<file path="config.mk">
export PLATFORM = asap7
export DESIGN_NAME = fetch_queue_flat
export DESIGN_NICKNAME = d
export VERILOG_FILES = /design/src/rtl/fetch_queue_if.sv /design/src/rtl/fetch_queue.sv /design/src/flat_wrapper.sv
export SDC_FILE = /design/constraint.sdc
export NUM_CORES = 1
export LEC_CHECK = 0
export BUFFER_PORTS_ARGS = -buffer_cell BUFx2_ASAP7_75t_R
export CAP_MARGIN = 30
export CORE_MARGIN = 1.5
export CORE_UTILIZATION = 50
export CORNER = WC
export CTS_CLUSTER_DIAMETER = 25
export DETAILED_ROUTE_END_ITERATION = 7
export PLACE_DENSITY_LB_ADDON = 0.15
export RECOVER_POWER = 25
export REMOVE_ABC_BUFFERS = 1
export SLEW_MARGIN = 40
export SYNTH_ARGS = -nofsm -noshare
export SYNTH_HDL_FRONTEND = slang
export SYNTH_SLANG_ARGS = --single-unit
</file>
<file path="constraint.sdc">
# times in ps, capacitances in fF
create_clock -name clk -period 775 [get_ports clk]
set_clock_uncertainty 10 [all_clocks]
set_input_delay 116.25 -clock clk [delete_from_list [all_inputs] [get_ports clk]]
set_output_delay 116.25 -clock clk [all_outputs]
set_load 5 [all_outputs]
</file>
<file path="src/rtl/fetch_queue_if.sv">
// Instruction-memory read port between the fetch queue (master) and memory (slave).
// Handshake: req=1 issues a read at addr; memory answers with rvalid=1 and rdata exactly one cycle later, in order, with no backpressure.
interface fetch_queue_if;
  logic        req;
  logic [31:0] addr;
  logic        rvalid;
  logic [31:0] rdata;

  modport master (output req, output addr, input rvalid, input rdata);
  modport slave  (input req, input addr, output rvalid, output rdata);
endinterface

</file>
<file path="src/rtl/fetch_queue.sv">
// Prefetching instruction queue: issues sequential reads under a credit rule and
// presents the oldest {address, word} to decode, with redirect flushing everything.
module fetch_queue #(
  parameter logic [31:0] InitAddress = 32'h0000_0000,
  parameter int          Depth       = 4,
  parameter logic [31:0] NopWord     = 32'h0000_0015
) (
  input  logic                    clk,
  input  logic                    reset,
  input  logic                    stall,
  input  logic                    load_bubble,
  input  logic                    redirect,
  input  logic [31:0]             RedirectTarget,
  fetch_queue_if.master           imem,
  output logic [31:0]             Instr,
  output logic [31:0]             PCPlusFour,
  output logic                    InstrValid,
  output logic [$clog2(Depth):0]  Count
);
  localparam int PtrW = $clog2(Depth);
  localparam int CntW = PtrW + 1;
  typedef logic [CntW-1:0] cnt_t;

  logic [31:0]     pc;
  logic [31:0]     req_addr;
  logic [31:0]     addr_mem [Depth];
  logic [31:0]     word_mem [Depth];
  logic [PtrW-1:0] wr_ptr;
  logic [PtrW-1:0] rd_ptr;
  cnt_t            count;
  logic            inflight;
  logic            drop;
  logic            credit;
  logic            push;
  logic            pop;

  // The outstanding read reserves a slot, so a returning word always has room.
  assign credit   = (count + cnt_t'(inflight)) < cnt_t'(Depth);
  assign imem.req  = reset & ~redirect & credit;
  assign imem.addr = pc;

  assign push = imem.rvalid & inflight & ~drop & ~redirect;
  assign pop  = (count != '0) & ~stall & ~load_bubble & ~redirect;

  assign InstrValid = (count != '0) & ~load_bubble;
  assign Instr      = InstrValid ? word_mem[rd_ptr] : NopWord;
  assign PCPlusFour = InstrValid ? addr_mem[rd_ptr] + 32'd4 : 32'd0;
  assign Count      = count;

  always_ff @(posedge clk or negedge reset) begin
    if (!reset) begin
      pc       <= InitAddress;
      req_addr <= '0;
      wr_ptr   <= '0;
      rd_ptr   <= '0;
      count    <= '0;
      inflight <= 1'b0;
      drop     <= 1'b0;
    end else begin
      inflight <= imem.req;
      drop     <= redirect;
      if (redirect) begin
        pc     <= RedirectTarget;
        wr_ptr <= '0;
        rd_ptr <= '0;
        count  <= '0;
      end else begin
        if (imem.req) begin
          pc       <= pc + 32'd4;
          req_addr <= pc;
        end
        if (push) wr_ptr <= wr_ptr + PtrW'(1);
        if (pop)  rd_ptr <= rd_ptr + PtrW'(1);
        count <= count + cnt_t'(push) - cnt_t'(pop);
      end
    end
  end

  // Storage needs no reset: entries are only read while count marks them valid.
  always_ff @(posedge clk) begin
    if (push) begin
      addr_mem[wr_ptr] <= req_addr;
      word_mem[wr_ptr] <= imem.rdata;
    end
  end
endmodule
</file>
<file path="src/flat_wrapper.sv">
// flat-port wrapper written by rule: the top's interface ports become plain ports
module fetch_queue_flat 
#(
  parameter logic [31:0] InitAddress = 32'h0000_0000,
  parameter int          Depth       = 4,
  parameter logic [31:0] NopWord     = 32'h0000_0015
)
  (clk, reset, stall, load_bubble, redirect, RedirectTarget, Instr, PCPlusFour, InstrValid, Count, imem_req, imem_addr, imem_rvalid, imem_rdata);
  fetch_queue_if imem_i ();
  input  logic clk;
  input  logic reset;
  input  logic stall;
  input  logic load_bubble;
  input  logic redirect;
  input  logic [31:0] RedirectTarget;
  output logic [31:0] Instr;
  output logic [31:0] PCPlusFour;
  output logic InstrValid;
  output logic [$clog2(Depth):0] Count;
  output wire logic [$bits(imem_i.req)-1:0] imem_req;
  output wire logic [$bits(imem_i.addr)-1:0] imem_addr;
  input wire logic [$bits(imem_i.rvalid)-1:0] imem_rvalid;
  input wire logic [$bits(imem_i.rdata)-1:0] imem_rdata;
  assign imem_req = imem_i.req;
  assign imem_addr = imem_i.addr;
  assign imem_i.rvalid = imem_rvalid;
  assign imem_i.rdata = imem_rdata;
  fetch_queue #(.InitAddress(InitAddress), .Depth(Depth), .NopWord(NopWord)) u_core (.clk(clk), .reset(reset), .stall(stall), .load_bubble(load_bubble), .redirect(redirect), .RedirectTarget(RedirectTarget), .imem(imem_i), .Instr(Instr), .PCPlusFour(PCPlusFour), .InstrValid(InstrValid), .Count(Count));
endmodule
</file>
[Word-level counts from Yosys, hierarchy flattened]
Memory sizes are Yosys's and may differ from the RTL's.
Index checks and enable logic that the tools add are counted.
W data, S select, Z words.
Operators by class
  magnitude comparators: 1
  reduce and logical (&&, ||, !) cells: 5
  bitwise operators: 13
  muxes and demuxes: 11
  $add $sub $neg: 7
Operator list (number)
  $mux W32: 4
  $add A32 B3 Y32 const B: 2
  $and A1 B1 Y1: 9
  $mux W2: 4
  $add A3 B1 Y3: 2
  $reduce_bool A2 Y1: 3
  $add A2 B1 Y2 const B: 2
  $not A1 Y1: 4
  $lt A3 B3 Y1 const B: 1
  $mux W3: 1
  $reduce_bool A3 Y1: 1
  $sub A3 B1 Y3: 1
  $mux W1: 2
  $reduce_and A2 Y1: 1
Storage, ports and cells
  memories: 2
  register bits after elaboration: 73
  RAM bits: 256
Memory list
  u_core.addr_mem: depth 4, bits a word 32, read ports 1, clocked after memory_dff 0, wr ports 1, line fetch_queue.sv:26  | logic [31:0] addr_mem [Depth];
  u_core.word_mem: depth 4, bits a word 32, read ports 1, clocked after memory_dff 0, wr ports 1, line fetch_queue.sv:27  | logic [31:0] word_mem [Depth];

[Logic depth before layout (Yosys ltp)]
Gate-level depths: netlist of the first run.
  depth after elaboration: 6
  depth in mapped cells: 11
  gate-level depth less buffers: 9

[Worst setup path before layout of the first run]
Ideal clock, no wire load.
  path kind: register to output
  start point: register u_core.rd_ptr[1]
  end point: output port PCPlusFour[31]
  required time: 648.8 ps
  setup slack: 86.7 ps
  stages on the path, launching flop included: 11
  arrival time: 562.1 ps
  cells stage by stage: DFFASRHQNx1 -> BUFx3 -> BUFx3 -> BUFx3 -> BUFx3 -> AO21x1 -> AO21x1 -> AND5x1 -> AND5x1 -> AND4x1 -> AO21x1
On the way
  cells in the longest elaborated chain, start to end: 3
Ends and longest elaborated chain
  start, declared: line fetch_queue.sv:29  | logic [PtrW-1:0] rd_ptr;
  start signal, assigned: line fetch_queue.sv:73  | if (pop) rd_ptr <= rd_ptr + PtrW'(1);
  $mem_v2 Z4 W32
  $add A32 B3 Y32: line fetch_queue.sv:47  | assign PCPlusFour = InstrValid ? addr_mem[rd_ptr] + 32'd4 : 32'd0;
  $mux W32: line fetch_queue.sv:47
  end, declared: line flat_wrapper.sv:17  | output logic [31:0] PCPlusFour;
Every way passes these cells.

[Worst setup path in the final report of the first run]
  start point: register u_core.rd_ptr[1]
  end point: output port PCPlusFour[19]
The elaborated chain is that of the path after synthesis.

==> results of run 1 <==
sequential cells by signal (all words and copies together) (netlist names):
register and count:
u_core.addr_mem 128, u_core.req_addr 32, u_core.imem.addr 32, u_core.wr_ptr 2
u_core.rd_ptr 2, u_core.Count 3, u_core.inflight 1, u_core.word_mem 128
u_core.drop 1
what timing repair did:
item,4_1_cts,5_1_grt
endpoints found under the hold margin,25,0
pin swaps,11,5
setup buffers,13,2
hold buffers,1,0
endpoints found under the setup margin,34,33
resized for setup,80,14
cloned,7,0
through the flow:
stage / hold slack, ps / worst slack (ps) / instance area, um2
2_1_floorplan: 66.7 / -1313 / 227
3_3_place_gp: 68.5 / 12.6 / 247
3_5_place_dp: 69.3 / 42.8 / 248
4_1_cts: 8.81 / -40.1 / 261
5_1_grt: 6.69 / -57.7 / 264
6_report: 14.6 / -37.4 / 264
placed cells by master, fill, tap and decap left out, types with 14 or more instances in the layout:
master       synthesis  final
OR3x1               24     24
NOR2x1              91     90
BUFx16f              0     24
BUFx3                6     25
DFFASRHQNx1         73     73
AOI21x1             79     79
AO21x1             208    204
AND2x2             165    162
DFFHQNx1           256    256
AND3x1              23     22
OA21x2             124    124
INVx1              187    186
AO32x1              17     17
TIEHIx1              1     73
BUFx6f               0     14
OA211x2            120    120
NAND2x1            215    213
OR2x2               23     23
BUFx2              126    182
power by group:
part | switching, mW | leakage, nW | internal, mW | total [mW]
sequential | 0.0506 | 925 | 0.463 | 0.514
combinational | 0.145 | 2360 | 0.161 | 0.309
clock | 0.141 | 175 | 0.167 | 0.308
worst register-to-register path, stage delays in order, from the launching register on:
cell	delay, ps
DFFASRHQNx1	116
OR5x1	94
OR5x1	110
OR4x1	99
OR4x1	81
AO21x1	38
AND2x2	30
AO221x1	46
per-layer routing:
| metal | share of wire (%) | track usage (%) |
|---|---|---|
| M7 | 0 | 0 |
| M6 | 0 | 0 |
| M5 | 2.2 | 1.51 |
| M4 | 9.5 | 2.46 |
| M3 | 47 | 19.2 |
| M2 | 41 | 23.9 |
cell families after synthesis:
logic type / count (synthesis)
xor gates and xnor gates: 17
and+or+nand+nor: 570
AOI/OAI and AO/OA: 569
adders and majority gates: 1
buffers and inverters: 320
other: 1
DFF: 329
worst paths after layout:
| check | slack, ps | start | to |
|---|---|---|---|
| max | -37 | u_core.rd_ptr[1]$_DFFE_PN0P_ | PCPlusFour[19] |
| min | 15 | imem_rdata[31] | u_core.word_mem[1][31]$_DFFE_PP_ |
| max reg2reg | 135 | u_core.imem.addr[2]$_DFFE_PN0P_ | u_core.imem.addr[30]$_DFFE_PN0P_ |
| min reg2reg | 69 | u_core.addr_mem[0][12]$_DFFE_PP_ | u_core.addr_mem[0][12]$_DFFE_PP_ |
| max in group asynchronous | 384 | reset | u_core.req_addr[26]$_DFFE_PN0P_ |
| min in group asynchronous | 28 | reset | u_core.imem.addr[5]$_DFFE_PN0P_ |
cell type report:
class	instances	area, um2
Fill cell	2447	196
Inverter	188	8.30
Clock buffer	29	7.73
Tap cell	158	4.61
Timing Repair Buffer	245	22.7
Multi-Input combinational cell	1157	114
Clock inverter	7	0.773
Tie cell	73	3.19
Sequential cell	329	102
==> results.txt, run 1 <==
- Global routing finished with a remaining overflow of 0.
* Adder and majority cell fraction of the synthesized area: 0.0875%
- The final layout contains routed wiring with a total length of 5020 um.
- Required time reported for the critical path endpoint: 649 ps
- For this design the top-level I/O count stands at 171.
- Time the final worst path needs with I/O delays and setup: 812 ps
* Core box area: 460 um2
- Final Setup Violations: 22
- Entering global routing, the biggest net connects 89 pins.
- Setup repair after global routing missed its margin: true
- In the synthesized netlist the dominant register cell turns out to be DFFHQNx1.
- Layout cell share with drive strength beyond 1: 37.2%
* Overall global routing resource usage: 9.64%
- Die outline area: 605 um2
- Port Buffer Count: 170
- For the worst flop-to-flop path, the logic depth is 7.
* Largest area contributor in the synthesized netlist: DFFHQNx1
- The number of global-route vias before repair came to 14.6k.
* Buffer cell driving the clock tree root: BUFx8
- Complex-gate fraction of the synthesized area: 25.4%
* DR WL M4: 477 um
- For this block, wires on M2 add up to 2060 um.
- Counting along the longest clock path gives a buffer depth of 3.
* Area contributors post-synth: DFFHQNx1 32%, DFFASRHQNx1 12%, NAND2x1 8.1%, AO21x1 7.8%, AND2x2 6.2%
- Final weighted congestion in routability-driven placement: 0.535
- Number of instances in the placed design: 2,116
- Arrival time of data at the critical path endpoint: 686 ps
* H-tree levels: 1
* Row count: 79
- In this run the mean area of a mapped cell was 0.129 um2.
- After the first detailed-routing iteration, the DRC count stood at 317.
* Failing checks: negative setup slack
- DRT Pass-1 Iters: 4
* Die width: 24.6 um
- Hold crit path type: input pin to flop
* Crit-path leading delay family: simple AND/OR/NAND/NOR gates
- Top fanout value on the critical path: 7
* Netlist area before placement: 233 um2
* Sum of buffers and inverters on the critical path: 3
- The first global-routing pass estimated 7800 um of wire.
- Dominant combinational cell family by area after synthesis: compound AO/OA/AOI/OAI gates
- Period Utilization, post-route: 105%
- The run finished, with violations left.
- In the routed layout, each cell is associated on average with a via count of 7.42.
* Hpwl dp: 3290 um
- The number of endpoints with negative hold slack in the final report is 0.
- Power comes to 1.13 mW.
- Counting buffers and inverters, the worst setup path is 10 cells deep.
- For this run, asynchronously set or reset flops after synthesis account for 22.2%.
- Dividing the detail-routed wire length by the instance count gives 2.29 um.
- Area growth from synthesis to final layout: 13.1%
* Critical path cell sequence: BUFx6f, BUFx12f, NAND2x2, OA211x2, OA222x2, AND4x2, AND3x1, XNOR2x2, NOR2x1, BUFx3
- Worst slew margin: 4.07%
- Cells fill 57.4% of the core in the end.
- Clock tree from TritonCTS: built
* DR DRC count: 0
- Highest ir drop seen on vdd: 2.94 mV
- Detailed-routed wire length on M3: 2370 um
- Die height: 24.6 um
* Layout Cells excl Fill: 2,186
* Endpoint type of the worst setup path: output pin
* Number of slew-limit violations in the final report: 0
- Number of nets in the finished design: 2,085
- Num Clock Sinks: 329
- Number of antenna diodes: 0
* Final critical-path setup slack: -37.4 ps
- Clock input transition at the sequential cells of the worst setup and hold paths: 23 ps
* Cell depth of the worst hold path: 2
* Maximum clock frequency: 1230 MHz
* Actual slew at the worst max-slew pin: 307 ps
- CP max stage delay: 99 ps
- Counting flops and latches in the post-synthesis netlist gives 329.
- For this run, the number of Yosys warnings is 1.
* TNS Setup: -484 ps
- Of the total synthesized cell area, the portion taken by XOR and XNOR cells is 1.17%.
* Unique masters post-synth: 34
* Startpoint types: flop
- Summed over all cells, the static leakage comes to 3460 nW.
- Starting density of the core: 50.8%
- Power per standard cell area: 4290 mW/mm2
- Max cap viols: 0
- Vias post-DR: 16.2k
* Critical path's slowest cell: DFFASRHQNx1
* Post-detailed-route count of antenna-violating nets: 0
* Cell count after synthesis: 1,807
* Simple-gate area share of the yosys netlist: 21.8%
* Top cell type's share of synthesized area: 32.0%
* Most repeated cell in the gate-level netlist after synthesis: DFFHQNx1
- Sequential cells were found to cover 43.8% of the synthesized design area.
* Clock latency of the later-clocked register in the worst-skew pair: 131 ps
- Counting instances in the post-synthesis netlist gives the leading cell types as 256 x DFFHQNx1, 215 x NAND2x1, 208 x AO21x1.
- Type of the setup path with the least slack: flop to output pin
* Number of buffers created by CTS: 20
Note: power is estimated with default switching activity, not from simulation.
==> run 2: changes to the inputs <==
Settings changed: CORE_UTILIZATION 50 to 60, SETUP_SLACK_MARGIN set to 20.0.
==> results.txt, run 2 (synthesized netlist as in run 1, its figures left out) <==
- Result of the run: complete, but fails checks (unchanged).
* Failing checks: negative setup slack (unchanged)
- Clock tree from TritonCTS: built (unchanged)
* Max cap viols: 0 (unchanged)
- The kind of cell adding the most delay to the critical path is simple AND/OR/NAND/NOR gates (unchanged).
- Top fanout value on the critical path: 8 (was 7)
* DRT Pass-1 Iters: 4 (unchanged)
* Maximum clock frequency: 1200 MHz (was 1230 MHz)
- Arrival time of data at the critical path endpoint: 706 ps (was 686 ps)
* Commonest cells after routing, fill and taps aside: 256 x DFFHQNx1, 250 x BUFx2, 215 x NAND2x1, 206 x AO21x1, 188 x INVx1 (was 256 x DFFHQNx1, 213 x NAND2x1, 204 x AO21x1, 186 x INVx1, 182 x BUFx2)
* Starting density of the core: 60.9% (was 50.8%)
- The latest clock arrival within the worst-skew pair came to 148 ps (was 131 ps).
- Critical path cell sequence: BUFx6f, BUFx4f, NAND2x1, OA211x2, OA222x2, AND4x2, AND3x2, XNOR2x2, NOR2x1, BUFx3 (was BUFx6f, BUFx12f, NAND2x2, OA211x2, OA222x2, AND4x2, AND3x1, XNOR2x2, NOR2x1, BUFx3)
- GR M2 Demand/Resource: 27.3% (was 23.9%)
* Most common cell after layout, fill and taps aside: DFFHQNx1 (unchanged)
* Pleak: 3490 nW (was 3460 nW)
* Die height: 22.7 um (was 24.6 um)
* Maximum clock path buffer count: 3 (unchanged)
- H-tree levels: 2 (was 1)
* Gr busiest metal: M2 (unchanged)
- The endpoint kind of the worst setup timing path is an output pin (unchanged).
- Clock input transition at the sequential cells of the worst setup and hold paths: 24 ps (was 23 ps)
- Top Registers: u_core.addr_mem: 128 flops, u_core.word_mem: 128 flops (unchanged)
* Final critical-path setup slack: -57.1 ps (was -37.4 ps)
* Highest ir drop seen on vdd: 1.48 mV (was 2.94 mV)
- The final critical-path required period was 832 ps (was 812 ps).
- The critical path required time was 649 ps (about the same).
- Overall global routing resource usage: 11.5% (was 9.64%)
* CP max stage delay: 94 ps (was 99 ps)
- Post-Place Worst Slack: 36.4 ps (was 42.8 ps)
* Startpoint types: flop (unchanged)
- The floorplan row count came to 72 (was 79).
* Number of antenna diodes: 0 (unchanged)
- Power per standard cell area: 4290 mW/mm2 (about the same)
- DR DRC count: 0 (unchanged)
- The wire length of the first global-routing pass is 7800 um (unchanged).
* Vias post-DR: 16.9k (was 16.2k)
- The share of layout cells above drive strength 1 was 39.7% (was 37.2%).
* Detail-routed via count per cell: 7.47 (was 7.42)
- The number of antenna-violating nets in the routed design is 0 (unchanged).
- The CTS buffer count came to 41 (was 20).
* Hold crit path type: input pin to flop (unchanged)
* Die outline area: 516 um2 (was 605 um2)
* Worst slew margin: 18.3% (was 4.07%)
- The count of filler cells inserted in the layout is 2,064 (was 2,447).
- The placeable core region was 383 um2 (was 460 um2).
- Final hold vios: 0 (unchanged)
* Type of the setup path with the least slack: flop to output pin (unchanged)
- Period Utilization, post-route: 107% (was 105%)
* Sum of buffers and inverters on the critical path: 3 (unchanged)
- The M3 global-route usage is 23.4% (was 19.2%).
- The initial detailed-routing violation count was 379 (was 317).
- The average wire per standard cell was 2.20 um (was 2.29 um).
- The max-slew violation total from the final report was 0 (unchanged).
- Number of nets in the finished design: 2,159 (was 2,085)
* Total Power Consumption: 1.15 mW (was 1.13 mW)
- Num Clock Sinks: 329 (unchanged)
* Critical path's slowest cell: DFFASRHQNx1 (unchanged)
- Buffer cell driving the clock tree root: BUFx4 (was BUFx8)
- The pin count of the biggest net entering global routing is 61 (was 89).
* TNS Setup: -1225 ps (was -484 ps)
- The total half-perimeter wirelength after legalization and detailed placement is 3280 um (was 3290 um).
* Area growth from synthesis to final layout: 15.0% (was 13.1%)
* M4 global-route usage: 2.98% (was 2.46%)
- The pin slew with the least headroom to its limit is 261 ps (was 307 ps).
- The chip width came to 22.7 um (was 24.6 um).
- Congestion Overflow GR: 0 (unchanged)
- Setup repair after global routing missed its margin: true (unchanged).
- Final Setup Violations: 35 (was 22)
* Via count of the first global-routing pass: 15.2k (was 14.6k)
* WHS: 12.8 ps (was 14.6 ps)
- The final wirelength is 4980 um (was 5020 um).
- The count of buffers inserted at the top-level ports came to 170 (unchanged).
* Final weighted congestion in routability-driven placement: 0.557 (was 0.535)
* IO Count: 171 (unchanged)
==> run 2: cell types whose count changed in the layout (fill, tap and decap cells not counted), sizes merged <==
cell / previous run / this run
CKINVDC: 1 / 0
INV: 194 / 193
BUF: 274 / 368
==> run 2: worst register-to-register path, stage by stage, from the launching register on <==
cell and delay [ps]:
DFFASRHQNx1 110, OR3x1 55, XNOR2x2 41, OR3x1 59, INVx1 126, BUFx2 117, AND2x2 63, AO32x1 37
AO21x1 26
==> run 2: timing repair <==
action                                 CTS  global route
gates cloned                             9             0
hold buffers                            45             5
setup endpoints to repair               52            57
setup buffers                           16             3
endpoints found under the hold margin   93             5
resized for setup                       68            11
pin swaps                               12             5
==> run 2: worst paths after layout <==
kind,startpoint,endpoint,slack [ps],cells after the start
worst max-delay path,u_core.rd_ptr[1]$_DFFE_PN0P_,PCPlusFour[19],-57,10
worst min-delay path,RedirectTarget[12],u_core.imem.addr[12]$_DFFE_PN0P_,13,3
worst max register to register,u_core.Count[1]$_DFF_PN0_,u_core.imem.addr[29]$_DFFE_PN0P_,93,8
worst min register to register,u_core.addr_mem[1][29]$_DFFE_PP_,u_core.addr_mem[1][29]$_DFFE_PP_,69,1
max in group asynchronous,reset,u_core.req_addr[28]$_DFFE_PN0P_,405,6
min in group asynchronous,reset,u_core.imem.addr[2]$_DFFE_PN0P_,32,4
==> run 2: power breakdown <==
| group | total (mW) | leakage [nW] | switching (mW) | internal (mW) |
|---|---|---|---|---|
| combinational | 0.308 | 2380 | 0.145 | 0.161 |
| clock | 0.329 | 187 | 0.140 | 0.189 |
| sequential | 0.515 | 925 | 0.0509 | 0.463 |
==> run 2: cell type report <==
cell class / instances / area (um2) / share of cell area (%)
Inverter: 188 / 8.28 / 3.09
Tie cell: 73 / 3.19 / 1.19
Multi-Input combinational cell: 1157 / 114 / 42.5
Tap cell: 144 / 4.20 / 1.56
Clock inverter: 4 / 0.233 / 0.0869
Timing Repair inverter: 1 / 0.0583 / 0.0217
Sequential cell: 329 / 102 / 38.1
Clock buffer: 71 / 10.2 / 3.80
Timing Repair Buffer: 297 / 25.9 / 9.63
==> run 2: metal layers <==
layer | wire length, um | share of wire [%] | vias to the layer above
M3 | 2400 | 48 | 1053
M4 | 530 | 11 | 133
M1 | - | - | 6484
M7 | 0 | 0 | -
M5 | 123 | 2.5 | 0
M2 | 1930 | 39 | 9251
M6 | 0 | 0 | 0
==> run 2: through the flow <==
stage                     instance area [um2]  util (%)  cells
final                                     268      70.0   2264
after global routing                      268      70.0   2264
after CTS                                 268      69.9   2252
after detailed placement                  249      65.0   2107
after global placement                    247      64.5   2099
after floorplan                           227         -   1747
==> run 3: changes to the inputs <==
--- a/config.mk
+++ b/config.mk
@@ -9,5 +9,5 @@
 export CAP_MARGIN = 30
 export CORE_MARGIN = 1.5
-export CORE_UTILIZATION = 60
+export CORE_UTILIZATION = 35
 export CORNER = WC
 export CTS_CLUSTER_DIAMETER = 25
==> constraint.sdc (replaced) <==
# times in ps, capacitances in fF
create_clock -name clk -period 775 [get_ports clk]
set_clock_uncertainty 10 [all_clocks]
set_input_delay 77.5 -clock clk [delete_from_list [all_inputs] [get_ports clk]]
set_output_delay 77.5 -clock clk [all_outputs]
set_load 5 [all_outputs]
==> results.txt, run 3 (synthesized netlist as in run 1, its figures left out) <==
- Vias post-DR: 16.7k (was 16.9k)
- First-pass GRT wire length: 8790 um (was 7800 um)
- Pin count of the biggest net entering global routing: 71 (was 61)
* Final weighted congestion in routability-driven placement: 0.539 (was 0.557)
- The final critical-path setup slack was -6.14 ps (was -57.1 ps).
* Number of slew-limit violations in the final report: 0 (unchanged)
- Overall routed net length: 5850 um (was 4980 um)
- The share of layout cells above drive strength 1 was 41.3% (was 39.7%).
- The average wire per standard cell was 2.45 um (was 2.20 um).
* DR DRC count: 0 (unchanged)
* Pleak: 3710 nW (was 3490 nW)
* Die outline area: 831 um2 (was 516 um2)
- The initial core utilization was 35.3% (was 60.9%).
- The final cycle utilization of the critical path came to 101% (was 107%).
- R2R setup slack: 138 ps (was 93 ps)
- Startpoint types: flop (unchanged)
- Top fanout value on the critical path: 7 (was 8)
* Maximum clock frequency: 1280 MHz (was 1200 MHz)
- IO Count: 171 (unchanged)
- The count of final setup violators came to 3 (was 35).
- Result of the run: complete, but fails checks (unchanged).
- The path category of the worst min-delay check was input pin to flop (unchanged).
- The number of antenna diodes was 0 (unchanged).
* H-tree levels: 1 (was 2)
* Port Buffer Count: 170 (unchanged)
* Layout Cells excl Fill: 2,387 (was 2,264)
* Core box area: 662 um2 (was 383 um2)
- Top Registers: u_core.addr_mem: 128 flops, u_core.word_mem: 128 flops (unchanged).
* Required time reported for the critical path endpoint: 688 ps (was 649 ps)
- DR WL M4: 442 um (was 530 um)
* Most common cell after layout, fill and taps aside: BUFx2 (was DFFHQNx1)
- The total half-perimeter wirelength after legalization and detailed placement came to 3880 um (was 3280 um).
* Num Clock Sinks: 329 (unchanged)
- Power per standard cell area: 4200 mW/mm2 (was 4290 mW/mm2)
- The max-slew headroom at the worst pin came to 40.6% (was 18.3%).
- Top layer reached by signal wires: M5 (unchanged)
- The CTS clock-pin slew for the worst setup and hold paths was 24 ps (about the same).
- Buffer cell driving the clock tree root: BUFx8 (was BUFx4)
- The total routing resource utilization after global routing came to 8.22% (was 11.5%).
* Max cap viols: 0 (unchanged)
* DRT Pass-1 Iters: 4 (unchanged)
- Time the final worst path needs with I/O delays and setup: 781 ps (was 832 ps)
* M2 layer wirelength in the final routing: 2430 um (was 1930 um)
* Highest ir drop seen on vdd: 1.64 mV (was 1.48 mV)
- Commonest cells after routing, fill and taps aside: 274 x BUFx2, 256 x DFFHQNx1, 205 x NAND2x1, 203 x AO21x1, 185 x INVx1 (was 256 x DFFHQNx1, 250 x BUFx2, 215 x NAND2x1, 206 x AO21x1, 188 x INVx1)
- The layout overhead on the synthesized area is 18.9% (was 15.0%).
- Total Power Consumption: 1.17 mW (was 1.15 mW)
- Die height: 28.8 um (was 22.7 um)
- Number of nets in the finished design: 2,207 (was 2,159)
- Via count of the first global-routing pass: 15.5k (was 15.2k)
- Maximum clock path buffer count: 3 (unchanged)
* Congestion Overflow GR: 0 (unchanged)
- The routed length on M3 was 2820 um (was 2400 um).
- Number of instances in the placed design: 2,211 (was 2,107)
- Setup repair after global routing missed its margin: true (unchanged).
* Detail-routed via count per cell: 7.00 (was 7.47)
* Clock latency of the later-clocked register in the worst-skew pair: 129 ps (was 148 ps)
* Clock tree from TritonCTS: built (unchanged)
- The number of endpoints with negative hold slack in the final report came to 0 (unchanged).
* Arrival time of data at the critical path endpoint: 694 ps (was 706 ps)
* Iteration-0 DRC count of the detailed router: 262 (was 379)
- Post-layout instance area: 277 um2 (was 268 um2)
- Number of buffers created by CTS: 21 (was 41)
* Die width: 28.8 um (was 22.7 um)
* WHS: 5.61 ps (was 12.8 ps)
- Post-detailed-route count of antenna-violating nets: 0 (unchanged)
- The endpoint kind of the worst setup timing path is an output pin (unchanged).
- The area of placed instances is 253 um2 (was 249 um2).
* Actual slew at the worst max-slew pin: 190 ps (was 261 ps)
* Failing checks: negative setup slack (unchanged)
* Row count: 95 (was 72)
* Type of the setup path with the least slack: flop to output pin (unchanged)
-- run 3: repair_timing --
item	in CTS	in global routing
gates resized for setup	104	17
gates cloned	11	2
endpoints found under the setup margin	26	25
endpoints found under the hold margin	157	12
hold buffers	78	10
pin swaps	31	6
setup buffers	30	1
-- run 3: layout make-up --
cell class	instances	area (um2)
clock buffer	32	8.31
clock inverter	4	0.350
fill	3374	385
inverter	188	8.33
multi-input combinational	1159	115
sequential	329	102
tap	238	6.94
tie	73	3.19
timing repair buffer	363	32.6
timing repair inverter	1	0.0875
-- run 3: metrics by stage --
| step | util (%) | setup TNS, ps | worst slack, ps |
|---|---|---|---|
| 2_1_floorplan | - | -92876 | -1275 |
| 3_3_place_gp | 37.7 | 0 | 37.5 |
| 3_5_place_dp | 38.2 | 0 | 36.2 |
| 4_1_cts | 41.5 | -15.0 | -7.75 |
| 5_1_grt | 41.9 | -255 | -22.9 |
| 6_report | 41.9 | -11.4 | -6.14 |
-- run 3: per-layer routing --
layer	global-route usage (%)	vias to the layer above
M1	-	6565
M2	19.4	9311
M3	16.9	705
M4	2.22	128
M5	1.33	0
M6	0	0
M7	0	-
-- run 3: report_power, final --
group          switching [mW]  internal [mW]  leakage, nW  total [mW]
sequential             0.0517          0.463          925       0.516
clock                   0.142          0.177          183       0.319
combinational           0.156          0.173         2600       0.331
total                   0.349          0.813         3710        1.17
-- run 3: critical path, cell delays in order (launching register included) --
cell         delay [ps]
DFFASRHQNx1         106
BUFx6f               45
BUFx12f              32
NAND2x2              16
OA211x2              45
OA222x2              57
AND4x2               82
AND3x1               56
XNOR2x2              58
NOR2x1               19
BUFx3                43
-- run 3: path summary, 6_finish.rpt --
| kind | start | end | depth (start not counted) |
|---|---|---|---|
| setup / recovery | u_core.rd_ptr[1]$_DFFE_PN0P_ | PCPlusFour[19] | 10 |
| hold / removal | imem_rdata[4] | u_core.word_mem[1][4]$_DFFE_PP_ | 3 |
| setup reg to reg | u_core.imem.addr[2]$_DFFE_PN0P_ | u_core.imem.addr[30]$_DFFE_PN0P_ | 7 |
| hold reg to reg | u_core.addr_mem[1][1]$_DFFE_PP_ | u_core.addr_mem[1][1]$_DFFE_PP_ | 1 |
| max in group asynchronous | reset | u_core.req_addr[30]$_DFFE_PN0P_ | 6 |
| min in group asynchronous | reset | u_core.imem.addr[4]$_DFFE_PN0P_ | 4 |
